==> config.mk <==
export PLATFORM = asap7
export DESIGN_NAME = onehot_encoder_stream
export DESIGN_NICKNAME = d
export VERILOG_FILES = /design/src/rtl/onehot_enc_pkg.sv /design/src/rtl/onehot_enc_fifo.sv /design/src/rtl/onehot_encoder_stream.sv
export SDC_FILE = /design/constraint.sdc
export NUM_CORES = 1
export LEC_CHECK = 0
export BUFFER_PORTS_ARGS = -buffer_cell BUFx2_ASAP7_75t_R
export CORE_MARGIN = 1.2
export CORE_UTILIZATION = 60
export CORNER = TC
export DETAILED_ROUTE_END_ITERATION = 12
export PLACE_DENSITY = 0.85
export SLEW_MARGIN = 20
export SYNTH_ARGS = -nofsm -noshare
export SYNTH_HDL_FRONTEND = slang
export SYNTH_HIERARCHICAL = 1
export SYNTH_MINIMUM_KEEP_SIZE = 0
export SYNTH_SLANG_ARGS = --single-unit
==> constraint.sdc <==
# times in ps, capacitances in fF
create_clock -name clk -period 420 [get_ports clk]
set_input_delay 63 -clock clk [delete_from_list [all_inputs] [get_ports clk]]
set_output_delay 63 -clock clk [all_outputs]
set_load 0.5 [all_outputs]
==> src/rtl/onehot_enc_pkg.sv <==
// Shared types and the combinational 8-to-3 encode rule for the one-hot encoder stream.
// The encode result carries the index plus flags for all-zero and multi-hot source vectors.
package onehot_enc_pkg;

  localparam int VEC_W = 8;
  localparam int IDX_W = 3;

  typedef struct packed {
    logic [IDX_W-1:0] idx;
    logic             zero;
    logic             multi;
  } enc_entry_t;

  // Highest set bit wins, so a malformed vector still reports a usable index.
  function automatic enc_entry_t encode_vec(input logic [VEC_W-1:0] vec);
    enc_entry_t entry;
    logic       seen;
    entry = '0;
    seen  = 1'b0;
    for (int i = 0; i < VEC_W; i++) begin
      if (vec[i]) begin
        entry.idx = IDX_W'(i);
        if (seen) begin
          entry.multi = 1'b1;
        end
        seen = 1'b1;
      end
    end
    entry.zero = ~seen;
    return entry;
  endfunction

endpackage

==> src/rtl/onehot_enc_fifo.sv <==
// Synchronous FIFO of encoder results; a separate count tells full from empty since
// the pointers wrap modulo DEPTH and can be equal in both states.
module onehot_enc_fifo
  import onehot_enc_pkg::*;
#(
  parameter int DEPTH = 2
) (
  input  logic       clk,
  input  logic       rst_n,
  input  logic       push_i,
  input  logic       pop_i,
  input  enc_entry_t data_i,
  output enc_entry_t data_o,
  output logic       full_o,
  output logic       empty_o
);

  localparam int PTR_W = (DEPTH > 1) ? $clog2(DEPTH) : 1;
  localparam int CNT_W = $clog2(DEPTH + 1);
  localparam logic [PTR_W-1:0] LAST_PTR = PTR_W'(DEPTH - 1);
  localparam logic [CNT_W-1:0] FULL_CNT = CNT_W'(DEPTH);

  enc_entry_t       mem_q [DEPTH];
  logic [PTR_W-1:0] wrPtr_q, wrPtr_d;
  logic [PTR_W-1:0] rdPtr_q, rdPtr_d;
  logic [CNT_W-1:0] count_q, count_d;
  logic             doPush;
  logic             doPop;

  assign full_o  = (count_q == FULL_CNT);
  assign empty_o = (count_q == '0);
  assign doPush  = push_i & ~full_o;
  assign doPop   = pop_i & ~empty_o;
  // Blank the head when empty so the output bus reads zero after reset.
  assign data_o  = empty_o ? '0 : mem_q[rdPtr_q];

  always_comb begin
    wrPtr_d = wrPtr_q;
    rdPtr_d = rdPtr_q;
    count_d = count_q;
    if (doPush) begin
      wrPtr_d = (wrPtr_q == LAST_PTR) ? '0 : wrPtr_q + 1'b1;
    end
    if (doPop) begin
      rdPtr_d = (rdPtr_q == LAST_PTR) ? '0 : rdPtr_q + 1'b1;
    end
    case ({doPush, doPop})
      2'b10:   count_d = count_q + 1'b1;
      2'b01:   count_d = count_q - 1'b1;
      default: count_d = count_q;
    endcase
  end

  always_ff @(posedge clk) begin
    if (!rst_n) begin
      wrPtr_q <= '0;
      rdPtr_q <= '0;
      count_q <= '0;
    end else begin
      wrPtr_q <= wrPtr_d;
      rdPtr_q <= rdPtr_d;
      count_q <= count_d;
    end
  end

  always_ff @(posedge clk) begin
    if (rst_n && doPush) begin
      mem_q[wrPtr_q] <= data_i;
    end
  end

endmodule

==> src/rtl/onehot_encoder_stream.sv <==
// Streaming 8-to-3 encoder: encodes accepted vectors, queues results in a small FIFO
// and keeps a saturating count of malformed (zero or multi-hot) inputs.
module onehot_encoder_stream #(
  parameter int VEC_W     = onehot_enc_pkg::VEC_W,
  parameter int IDX_W     = onehot_enc_pkg::IDX_W,
  parameter int DEPTH     = 2,
  parameter int ERR_CNT_W = 8
) (
  input  logic                 clk,
  input  logic                 rst_n,
  input  logic                 in_valid,
  output logic                 in_ready,
  input  logic [VEC_W-1:0]     in_vec,
  output logic                 out_valid,
  input  logic                 out_ready,
  output logic [IDX_W-1:0]     out_idx,
  output logic                 out_zero,
  output logic                 out_multi,
  output logic [ERR_CNT_W-1:0] err_count
);

  import onehot_enc_pkg::*;

  enc_entry_t           encEntry;
  enc_entry_t           headEntry;
  logic                 fifoFull;
  logic                 fifoEmpty;
  logic                 push;
  logic                 pop;
  logic [ERR_CNT_W-1:0] errCount_q, errCount_d;

  assign encEntry  = encode_vec(in_vec);
  assign in_ready  = ~fifoFull;
  assign out_valid = ~fifoEmpty;
  assign push      = in_valid & in_ready;
  assign pop       = out_valid & out_ready;
  assign out_idx   = headEntry.idx;
  assign out_zero  = headEntry.zero;
  assign out_multi = headEntry.multi;
  assign err_count = errCount_q;

  onehot_enc_fifo #(
    .DEPTH(DEPTH)
  ) u_fifo (
    .clk    (clk),
    .rst_n  (rst_n),
    .push_i (push),
    .pop_i  (pop),
    .data_i (encEntry),
    .data_o (headEntry),
    .full_o (fifoFull),
    .empty_o(fifoEmpty)
  );

  // Errors are counted at accept time and stick at all-ones rather than wrapping.
  always_comb begin
    errCount_d = errCount_q;
    if (push && (encEntry.zero || encEntry.multi) && (errCount_q != '1)) begin
      errCount_d = errCount_q + 1'b1;
    end
  end

  always_ff @(posedge clk) begin
    if (!rst_n) begin
      errCount_q <= '0;
    end else begin
      errCount_q <= errCount_d;
    end
  end

endmodule

==> results by group, run 1 <==
STA
  – Final Skew: 3.71 ps
  – Worst slew margin: 0.654
  – Setup TNS Final: 0 ps
  – RSZ-0062 raised after global routing: false
  – Final hold vios: 0
  – Fmax: 3260 MHz
  – Final Setup Violations: 0
  – Final Cycle Share: 0.731
  – Max-slew violations: 0
  – Pin slew with the least headroom to its limit: ~110 ps
  – Fin crit period: 307 ps

Routing
  – DRC Markers: 0
  – ANT nets after route: 0
  – M3 wire len: ~170 um
  – Vias: between 1000 and 1500
  – DRT iter0 DRCs: 14
  – Routed WL: ~340 um
  – Vias per cell: between 6 and 7
  – M4 Wirelength: 30 um
  – Wire per inst: 1.45 um
  – TritonRoute pass-1 iters: 2
  – M2 wire length: 122 um

Critical path
  – Worst EP arrival: roughly 240 ps
  – Worst Setup Start Kind: flip-flop
  – Worst Path Buf+Inv: 1
  – Critical path depth: 3
  – Largest fanout on the critical path: 8
  – CP max stage delay: between 80 and 90 ps
  – R2R cell count: 8
  – Cell chain of the critical path: NAND2x1 -> OA211x2 -> BUFx2
  – Worst setup path class: reg -> out
  – Critical Path RT: approximately 360 ps
  – Crit end category: primary output
  – Largest delay share family, worst path: flip-flops
  – CP max-delay cell: DFFHQNx1

Place
  – Post-DP HPWL: 270 um
  – Dpl cells: 227
  – Placer Congestion: ~0.45
  – Port Buffer Count: 26

Yosys
  – #FFs+latches synth: 23
  – Synth cell types: 34
  – Ys async rst share: 0
  – Syn Nets: around 180
  – Average cell area after synthesis: about 0.12 sq um
  – Synth Flop Type: DFFHQNx1
  – Post-Syn Area: 20.4 sq um
  – Synth Instances: between 150 and 200
  – Seq/Total Area, Yosys: 0.330
  – Synth Warn #: 33

Floorplanning
  – Top Ports: 27
  – Initial core utilization: 0.621
  – Core Rows: 21
  – Core area: ~33 sq um
  – Die height: 8.22 um
  – Die Width: between 8 and 9 um
  – Die ar.: 67.6 sq um

Cells and area
  – Area grow syn2layout: 11.5%
  – Most common cell after layout, fill and taps aside: BUFx2
  – Share of layout cells above drive strength 1: 0.429
  – Most frequent cells in the layout: BUFx2, INVx1, DFFHQNx1, NAND2x1
  – Diode count: 0
  – Fin cells: 231
  – Final nets: 202

Clock network
  – H-Tree Level Count: 1
  – Clock buffer depth: 2
  – Post-CTS setup repair buffer count: 0
  – Post_cts resized: 0
  – Clk root buf: BUFx2
  – CTS Sinks: 23
  – Clk slew on worst S/H paths: between 30 and 40 ps
  – CTS Hold Buffers Added: 0
  – Worst-skew pair later-pin latency: between 40 and 50 ps
  – Total CTS buffers: 3
  – CTS tree: built

GRT
  – Vias in the first global route: 1395
  – GR Overflow Total: 0
  – First-pass GRT wire length: ~560 um
  – Total Routing Usage GR: 0.0615
  – Largest net degree at the start of global routing: 17

Run
  – Max Cap Violations: 0

Power and ir drop
  – Leakage Power: 19.8 nW
  – Pwr/cell area: 7460 nW/um^2
  – Power Total: 169 uW
  – Peak supply drop: ~4400 uV

Run status
  – Status: completed

Min path
  – HP Class: in -> reg
  – WHS Path Cells: 2
[logic make-up after synthesis]
kind of cell	after synthesis	synth area share
AND/OR/NAND/NOR	61	0.283
adder cells (fa/ha/maj)	1	0.00716
AO/OA/AOI/OAI	47	0.256
buffers and inverters	33	0.108
XOR/XNOR	2	0.0158
flip-flops	23	0.330
[path summary, 6_finish.rpt]
| check | startpoint | end | slack (ps) |
|---|---|---|---|
| worst max-delay path | u_fifo/count_q[0]$_SDFFE_PN0P_ | out_idx[2] | 113 |
| worst max register to register | u_fifo/count_q[1]$_SDFFE_PN0P_ | u_fifo/mem_q[0][0]$_DFFE_PP_ | 123 |
| worst min register to register | u_fifo/mem_q[1][1]$_DFFE_PP_ | u_fifo/mem_q[1][1]$_DFFE_PP_ | 64 |
| worst min-delay path | rst_n | err_count[5]$_SDFFE_PN0P_ | 47 |
[cell usage after synthesis, types with 2 or more instances]
library cell / instances / area share
BUFx3: 2 / 0.0086
NAND2x1: 19 / 0.082
AND3x1: 7 / 0.030
AO21x2: 5 / 0.025
INVx1: 23 / 0.049
AO21x1: 13 / 0.056
AND4x1: 3 / 0.015
BUFx6f: 2 / 0.014
NOR2x1: 7 / 0.030
AND2x2: 10 / 0.043
NOR3x1: 2 / 0.016
DFFHQNx1: 23 / 0.33
AOI211x1: 2 / 0.017
OR3x1: 2 / 0.0086
BUFx10: 2 / 0.020
OR4x1: 3 / 0.015
OA21x2: 13 / 0.065
AO211x2: 2 / 0.023
OA211x2: 9 / 0.052
AND3x2: 4 / 0.020
[through the flow]
stage / hold WS [ps] / util / cell area [sq um] / setup slack, ps
after floorplan: 64.3 / - / 20.4 / 141
after global placement: 65.5 / 0.684 / 22.4 / 111
after detailed placement: 65.7 / 0.684 / 22.4 / 106
after CTS: 45.7 / 0.693 / 22.7 / 111
after global routing: 44.9 / 0.693 / 22.7 / 101
final: 47.2 / 0.693 / 22.7 / 113
[power by group]
| part | total (mW) | leakage [nW] | internal, mW | switching, mW |
|---|---|---|---|---|
| Clock | 0.0290 | 0.273 | 0.00976 | 0.0192 |
| Sequential | 0.0901 | 5.12 | 0.0811 | 0.00900 |
| Combinational | 0.0502 | 14.4 | 0.0290 | 0.0212 |
[layout make-up]
class	instances	area, sq um
multi-input cells	111	11.4
fillers	183	10.1
flip-flops and latches	23	6.71
repair buffers	26	1.90
well taps	42	1.22
inverters	25	1.14
clock buffers	4	0.292
[registers in the layout (all words and copies together) (netlist names), named ones only]
register,flops
u_fifo/mem_q,10
err_count,8
u_fifo/count_q,2
u_fifo/rdPtr_q,1
u_fifo/wrPtr_q,1
[metal layers]
layer / track usage / part of all wire
M7: 0 / 0
M2: 0.129 / 0.36
M6: 0 / 0
M3: 0.128 / 0.50
M5: 0.0209 / 0.042
M4: 0.0219 / 0.090
(Power assumes the default switching activity.)
==> inputs of run 2 (changes only) <==
CORE_UTILIZATION = 56   (was 60)
PLACE_DENSITY = 0.81   (was 0.85)
clock period = 294 ps   (was 420 ps; I/O delays follow)
==> run 2 against run 1 <==
Against the previous run: non-clock buffer count increased by 5; clock-buffer cell count unchanged; core utilization fell by 0.16 points.
==> results by group, run 2 (synthesized netlist as in run 1, its figures left out) <==
Cells and area
  – Most common cell after layout, fill and taps aside: BUFx2
  – Most flops, register: u_fifo/mem_q
  – Most frequent cells in the layout: BUFx2, DFFHQNx1, INVx1, NAND2x1
  – Share of layout cells above drive strength 1: 0.448
  – Largest register FFs: 10
  – Final nets: 207
  – Fillers: 200
  – Area grow syn2layout: 14.4%
  – Diode count: 0

STA
  – Final hold vios: 0
  – Setup TNS Final: 0 ps
  – Final Cycle Share: 0.948
  – Max-slew violations: 0
  – Fin crit period: about 280 ps
  – Final Setup Violations: 0
  – RSZ-0062 raised after global routing: false
  – Final Skew: between 5 and 6 ps
  – Pin slew with the least headroom to its limit: just under 90 ps
  – Worst slew margin: 0.724
  – Fmax: 3590 MHz

Power and ir drop
  – Sw Share: 0.283
  – Sequential share of power: 0.496
  – Peak supply drop: ~2800 uV
  – Pwr/cell area: about 11000 nW/um^2
  – Power Total: approximately 260 uW
  – Int Power: roughly 180 uW
  – Clock power share: 0.210
  – Net Sw Power: around 72 uW
  – Leakage Power: 20.9 nW
  – Logic pwr share: 0.293

Floorplanning
  – Core area: 33.7 sq um
  – Die height: 8.43 um
  – Die ar.: 71.0 sq um
  – Top Ports: 27
  – Die Width: around 8.4 um
  – Core Rows: 21
  – Initial core utilization: 0.604

Critical path
  – Critical path endpoint: u_fifo/mem_q[0][4]$_DFFE_PP_
  – Worst Path Buf+Inv: 2
  – Largest fanout on the critical path: 10
  – Critical path depth: 8
  – Setup crit start: u_fifo/count_q[1]$_SDFFE_PN0P_
  – Worst EP arrival: approximately 320 ps
  – Largest delay share family, worst path: simple AND/OR/NAND/NOR gates
  – Worst reg2reg endpoint: u_fifo/mem_q[0][4]$_DFFE_PP_
  – RR Startpoint: u_fifo/count_q[1]$_SDFFE_PN0P_
  – FF-to-FF setup slack: about 15 ps
  – CP max-delay cell: DFFHQNx1
  – Worst Setup Start Kind: flip-flop
  – Most common cell on crit path: AND2x2
  – Critical Path RT: between 300 and 400 ps
  – R2R cell count: 8
  – Worst setup path class: reg -> reg
  – CP max stage delay: between 60 and 70 ps
  – Cell chain of the critical path: INVx2 -> AND2x2 -> INVx1 -> AND2x2 -> AND2x2 -> OA211x2 -> NOR2x1 -> AO21x2
  – Crit end category: flip-flop

Clock network
  – CTS Hold Buffers Added: 0
  – Post-CTS setup repair buffer count: 0
  – Total CTS buffers: 3
  – CTS tree: built
  – Clock buffer depth: 2
  – H-Tree Level Count: 1
  – Clk root buf: BUFx2
  – Worst-skew pair later-pin latency: 50 ps
  – Clk slew on worst S/H paths: between 40 and 50 ps
  – CTS Sinks: 23
  – Post_cts resized: 0

Routing
  – ANT nets after route: 0
  – M3 wire len: between 150 and 200 um
  – TritonRoute pass-1 iters: 2
  – M4 Wirelength: approximately 34 um
  – Vias: between 1500 and 2000
  – DRC Markers: 0
  – DRT iter0 DRCs: 23
  – Routed WL: ~340 um
  – Vias per cell: approximately 6.4
  – M2 wire length: roughly 130 um
  – Wire per inst: approximately 1.4 um

GRT
  – First-pass GRT wire length: roughly 570 um
  – Vias in the first global route: ~1400
  – Total Routing Usage GR: 0.0620
  – GR Overflow Total: 0
  – Largest net degree at the start of global routing: 17

Run status
  – Status: completed

Run
  – Max Cap Violations: 0

Min path
  – HP Class: in -> reg

Place
  – Port Buffer Count: 26
  – Post-DP HPWL: between 200 and 300 um
  – Placer Congestion: approximately 0.49
[run 2: changes by cell type in the layout (fill, tap and decap cells not counted)]
cell,previous run,this run
BUFx3,0,5
INVx1,23,22
INVx2,1,2
BUFx10,0,1
BUFx2,30,29
[run 2: area by class of cell]
cell class | instances | area, sq um | share of cell area
Multi-Input combinational cell | 111 | 11.4 | 0.492
Tap cell | 42 | 1.22 | 0.0526
Timing Repair Buffer | 31 | 2.33 | 0.100
Sequential cell | 23 | 6.71 | 0.288
Inverter | 25 | 1.15 | 0.0495
Clock buffer | 4 | 0.423 | 0.0182
[run 2: power groups by stage]
stage          Sequential (mW)  Clock [mW]  Combinational [mW]
6_report                 0.127      0.0538              0.0751
5_1_grt                  0.128      0.0572              0.0796
4_1_cts                  0.127      0.0542              0.0754
3_5_place_dp             0.131           0              0.0750
3_3_place_gp             0.131           0              0.0737
2_1_floorplan            0.130           0              0.0639
[run 2: routing by layer]
layer / track usage / vias up / share of wire
M1: - / 621 / -
M2: 0.135 / 787 / 0.38
M3: 0.120 / 90 / 0.47
M4: 0.0239 / 18 / 0.10
M5: 0.0255 / 0 / 0.044
M6: 0 / 0 / 0
M7: 0 / - / 0
[run 2: worst min-delay path by stage]
stage / start / end / cells after the start
floorplan: rst_n / flip-flop / 1
global placement: u_fifo/mem_q[1][3]$_DFFE_PP_ / u_fifo/mem_q[1][3]$_DFFE_PP_ / 2
detailed placement: u_fifo/mem_q[1][1]$_DFFE_PP_ / u_fifo/mem_q[1][1]$_DFFE_PP_ / 2
CTS: rst_n / err_count[4]$_SDFFE_PN0P_ / 2
global route: rst_n / err_count[4]$_SDFFE_PN0P_ / 2
finish: rst_n / u_fifo/count_q[1]$_SDFFE_PN0P_ / 2
[run 2: stage by stage]
step	instance area, sq um	std cells	utilization	hold WS [ps]	worst slack (ps)
global route	23.3	236	0.691	25.0	4.56
global placement	22.8	232	0.678	65.5	16.6
detailed placement	22.8	232	0.678	65.5	13.1
finish	23.3	236	0.691	26.2	15.4
floorplan	20.4	167	-	47.2	20.0
CTS	23.3	236	0.691	23.7	9.73
==> inputs of run 3 (changes only) <==
clock period = 260 ps   (was 294 ps; I/O delays follow)
==> run 3 against run 2 <==
Against the previous run: core utilization up 5.5 points; sequential share of layout area down 2.0 points; combinational power up 29%; largest cell class unchanged; the flow now finishes with violations (negative setup slack); maximum frequency up 7.0%; clock-buffer cell count unchanged; wire length up 11%; cell area up 7.9%; total power up 18%; worst hold slack worse by 4.4 ps; worst setup slack worse by 16 ps.
==> results by group, run 3 (synthesized netlist as in run 1, its figures left out) <==
Routing
  – M3 wire len: 190 um
  – M2 wire length: 135 um
  – DRC Markers: 0
  – M4 Wirelength: around 35 um
  – Wire per inst: about 1.5 um
  – TritonRoute pass-1 iters: 3
  – Vias per cell: 6.32
  – Vias: between 1500 and 2000
  – Routed WL: 376 um
  – DRT iter0 DRCs: 23
  – ANT nets after route: 0

Clock network
  – CTS tree: built
  – Total CTS buffers: 3
  – CTS Hold Buffers Added: 0
  – H-Tree Level Count: 1
  – Clock buffer depth: 2
  – Clk slew on worst S/H paths: around 40 ps
  – Clk root buf: BUFx2
  – CTS Sinks: 23
  – Worst-skew pair later-pin latency: roughly 50 ps

Cells and area
  – Post-route design area: between 20 and 30 sq um
  – Final nets: ~220
  – Share of layout cells above drive strength 1: 0.507
  – Fillers: around 170
  – Footprint of the multi-input gates: 12.0 sq um
  – Most flops, register: u_fifo/mem_q
  – Area grow syn2layout: 23.4%
  – Utilization after layout: 0.746
  – Most common cell after layout, fill and taps aside: BUFx2
  – Register area: 6.72 sq um
  – Most frequent cells in the layout: BUFx2, DFFHQNx1, BUFx3, INVx1, NAND2x1
  – Diode count: 0
  – Largest register FFs: 10

Critical path
  – Worst setup path class: reg -> reg
  – FF-to-FF setup slack: -0.3 ps
  – Worst Setup Start Kind: flip-flop
  – Worst EP arrival: 303 ps
  – Setup crit start: u_fifo/count_q[1]$_SDFFE_PN0P_
  – Cell chain of the critical path: BUFx3 -> INVx2 -> AND2x4 -> INVx3 -> OA211x2 -> AND5x2 -> AO21x1 -> AND3x2
  – Crit end category: flip-flop
  – CP max-delay cell: DFFHQNx1
  – Critical path endpoint: err_count[3]$_SDFFE_PN0P_
  – Largest delay share family, worst path: simple AND/OR/NAND/NOR gates
  – CP max stage delay: between 60 and 70 ps
  – R2R cell count: 8
  – RR Startpoint: u_fifo/count_q[1]$_SDFFE_PN0P_
  – Worst reg2reg endpoint: err_count[3]$_SDFFE_PN0P_
  – Critical path depth: 8
  – Worst Path Buf+Inv: 3
  – Largest fanout on the critical path: 7
  – Critical Path RT: 303 ps

GRT
  – GR Overflow Total: 0
  – First-pass GRT wire length: roughly 630 um
  – Vias in the first global route: 1500
  – Largest net degree at the start of global routing: 17
  – Total Routing Usage GR: 0.0679

Power and ir drop
  – Pwr/cell area: about 12000 nW/um^2
  – Power Total: ~300 uW
  – Leakage Power: approximately 24 nW
  – Peak supply drop: between 3000 and 4000 uV

Place
  – Port Buffer Count: 26
  – Dpl cell area: approximately 24 sq um
  – Placer Congestion: 0.512
  – Post-DP HPWL: 279 um

Floorplanning
  – Core Rows: 21
  – Initial core utilization: 0.604
  – Die Width: approximately 8.4 um
  – Core area: approximately 34 sq um
  – Die height: around 8.4 um
  – Die ar.: between 70 and 80 sq um
  – Top Ports: 27

STA
  – Final Skew: roughly 4.2 ps
  – Pin slew with the least headroom to its limit: just over 60 ps
  – Final Setup Violations: 1
  – Fmax: between 3000 and 4000 MHz
  – Final hold vios: 0
  – Final Cycle Share: 1.00
  – Final worst slack: -0.287 ps
  – Fin crit period: around 260 ps
  – RSZ-0062 raised after global routing: true
  – Worst slew margin: 0.806
  – Max-slew violations: 0

Run status
  – Failing checks: negative setup slack
  – Status: complete, but fails checks

Min path
  – HP Class: in -> reg

Run
  – Max Cap Violations: 0
==> run 3: cell count changes in the layout (fill, tap and decap cells not counted), sizes merged <==
cell,before,now
OA211,9,10
BUF,35,49
==> run 3: area by class of cell <==
class,instances,area share
Clock buffer,4,0.0168
Inverter,25,0.0470
Timing Repair Buffer,45,0.143
Sequential cell,23,0.268
Tap cell,42,0.0488
Multi-Input combinational cell,112,0.476
==> run 3: what timing repair did <==
item,in CTS,in global routing
gates cloned,1,0
setup buffers,3,4
resized for setup,2,5
pin swaps,2,7
endpoints found under the setup margin,5,15
==> run 3: worst min path at each step <==
stage | start | cells after the start | to
floorplan | rst_n | 1 | flip-flop
global placement | u_fifo/mem_q[1][3]$_DFFE_PP_ | 2 | u_fifo/mem_q[1][3]$_DFFE_PP_
detailed placement | u_fifo/mem_q[1][2]$_DFFE_PP_ | 2 | u_fifo/mem_q[1][2]$_DFFE_PP_
CTS | rst_n | 2 | err_count[5]$_SDFFE_PN0P_
global route | rst_n | 2 | u_fifo/count_q[1]$_SDFFE_PN0P_
finish | rst_n | 2 | err_count[4]$_SDFFE_PN0P_
==> run 3: layer usage <==
| layer | up-vias | share of wire | track usage |
|---|---|---|---|
| M2 | 841 | 0.36 | 0.139 |
| M4 | 17 | 0.093 | 0.0292 |
| M7 | - | 0 | 0 |
| M6 | 0 | 0 | 0 |
| M1 | 654 | - | - |
| M5 | 0 | 0.040 | 0.0205 |
| M3 | 75 | 0.51 | 0.142 |
==> run 3: metrics by stage <==
step	worst slack (ps)	hold WS [ps]	setup TNS [ps]	cells
detailed placement	-13.2	65.6	-28.8	240
global route	-8.30	21.8	-23.9	251
floorplan	0.563	42.1	0	167
global placement	-9.17	65.5	-19.7	240
finish	-0.287	21.8	-0.287	251
CTS	0.577	21.4	0	247
==> run 3: report_power, final <==
part | total, mW | internal, mW | switching (mW)
Combinational | 0.0969 | 0.0569 | 0.0400
Sequential | 0.144 | 0.131 | 0.0126
Clock | 0.0610 | 0.0281 | 0.0329
Total | 0.302 | 0.216 | 0.0855
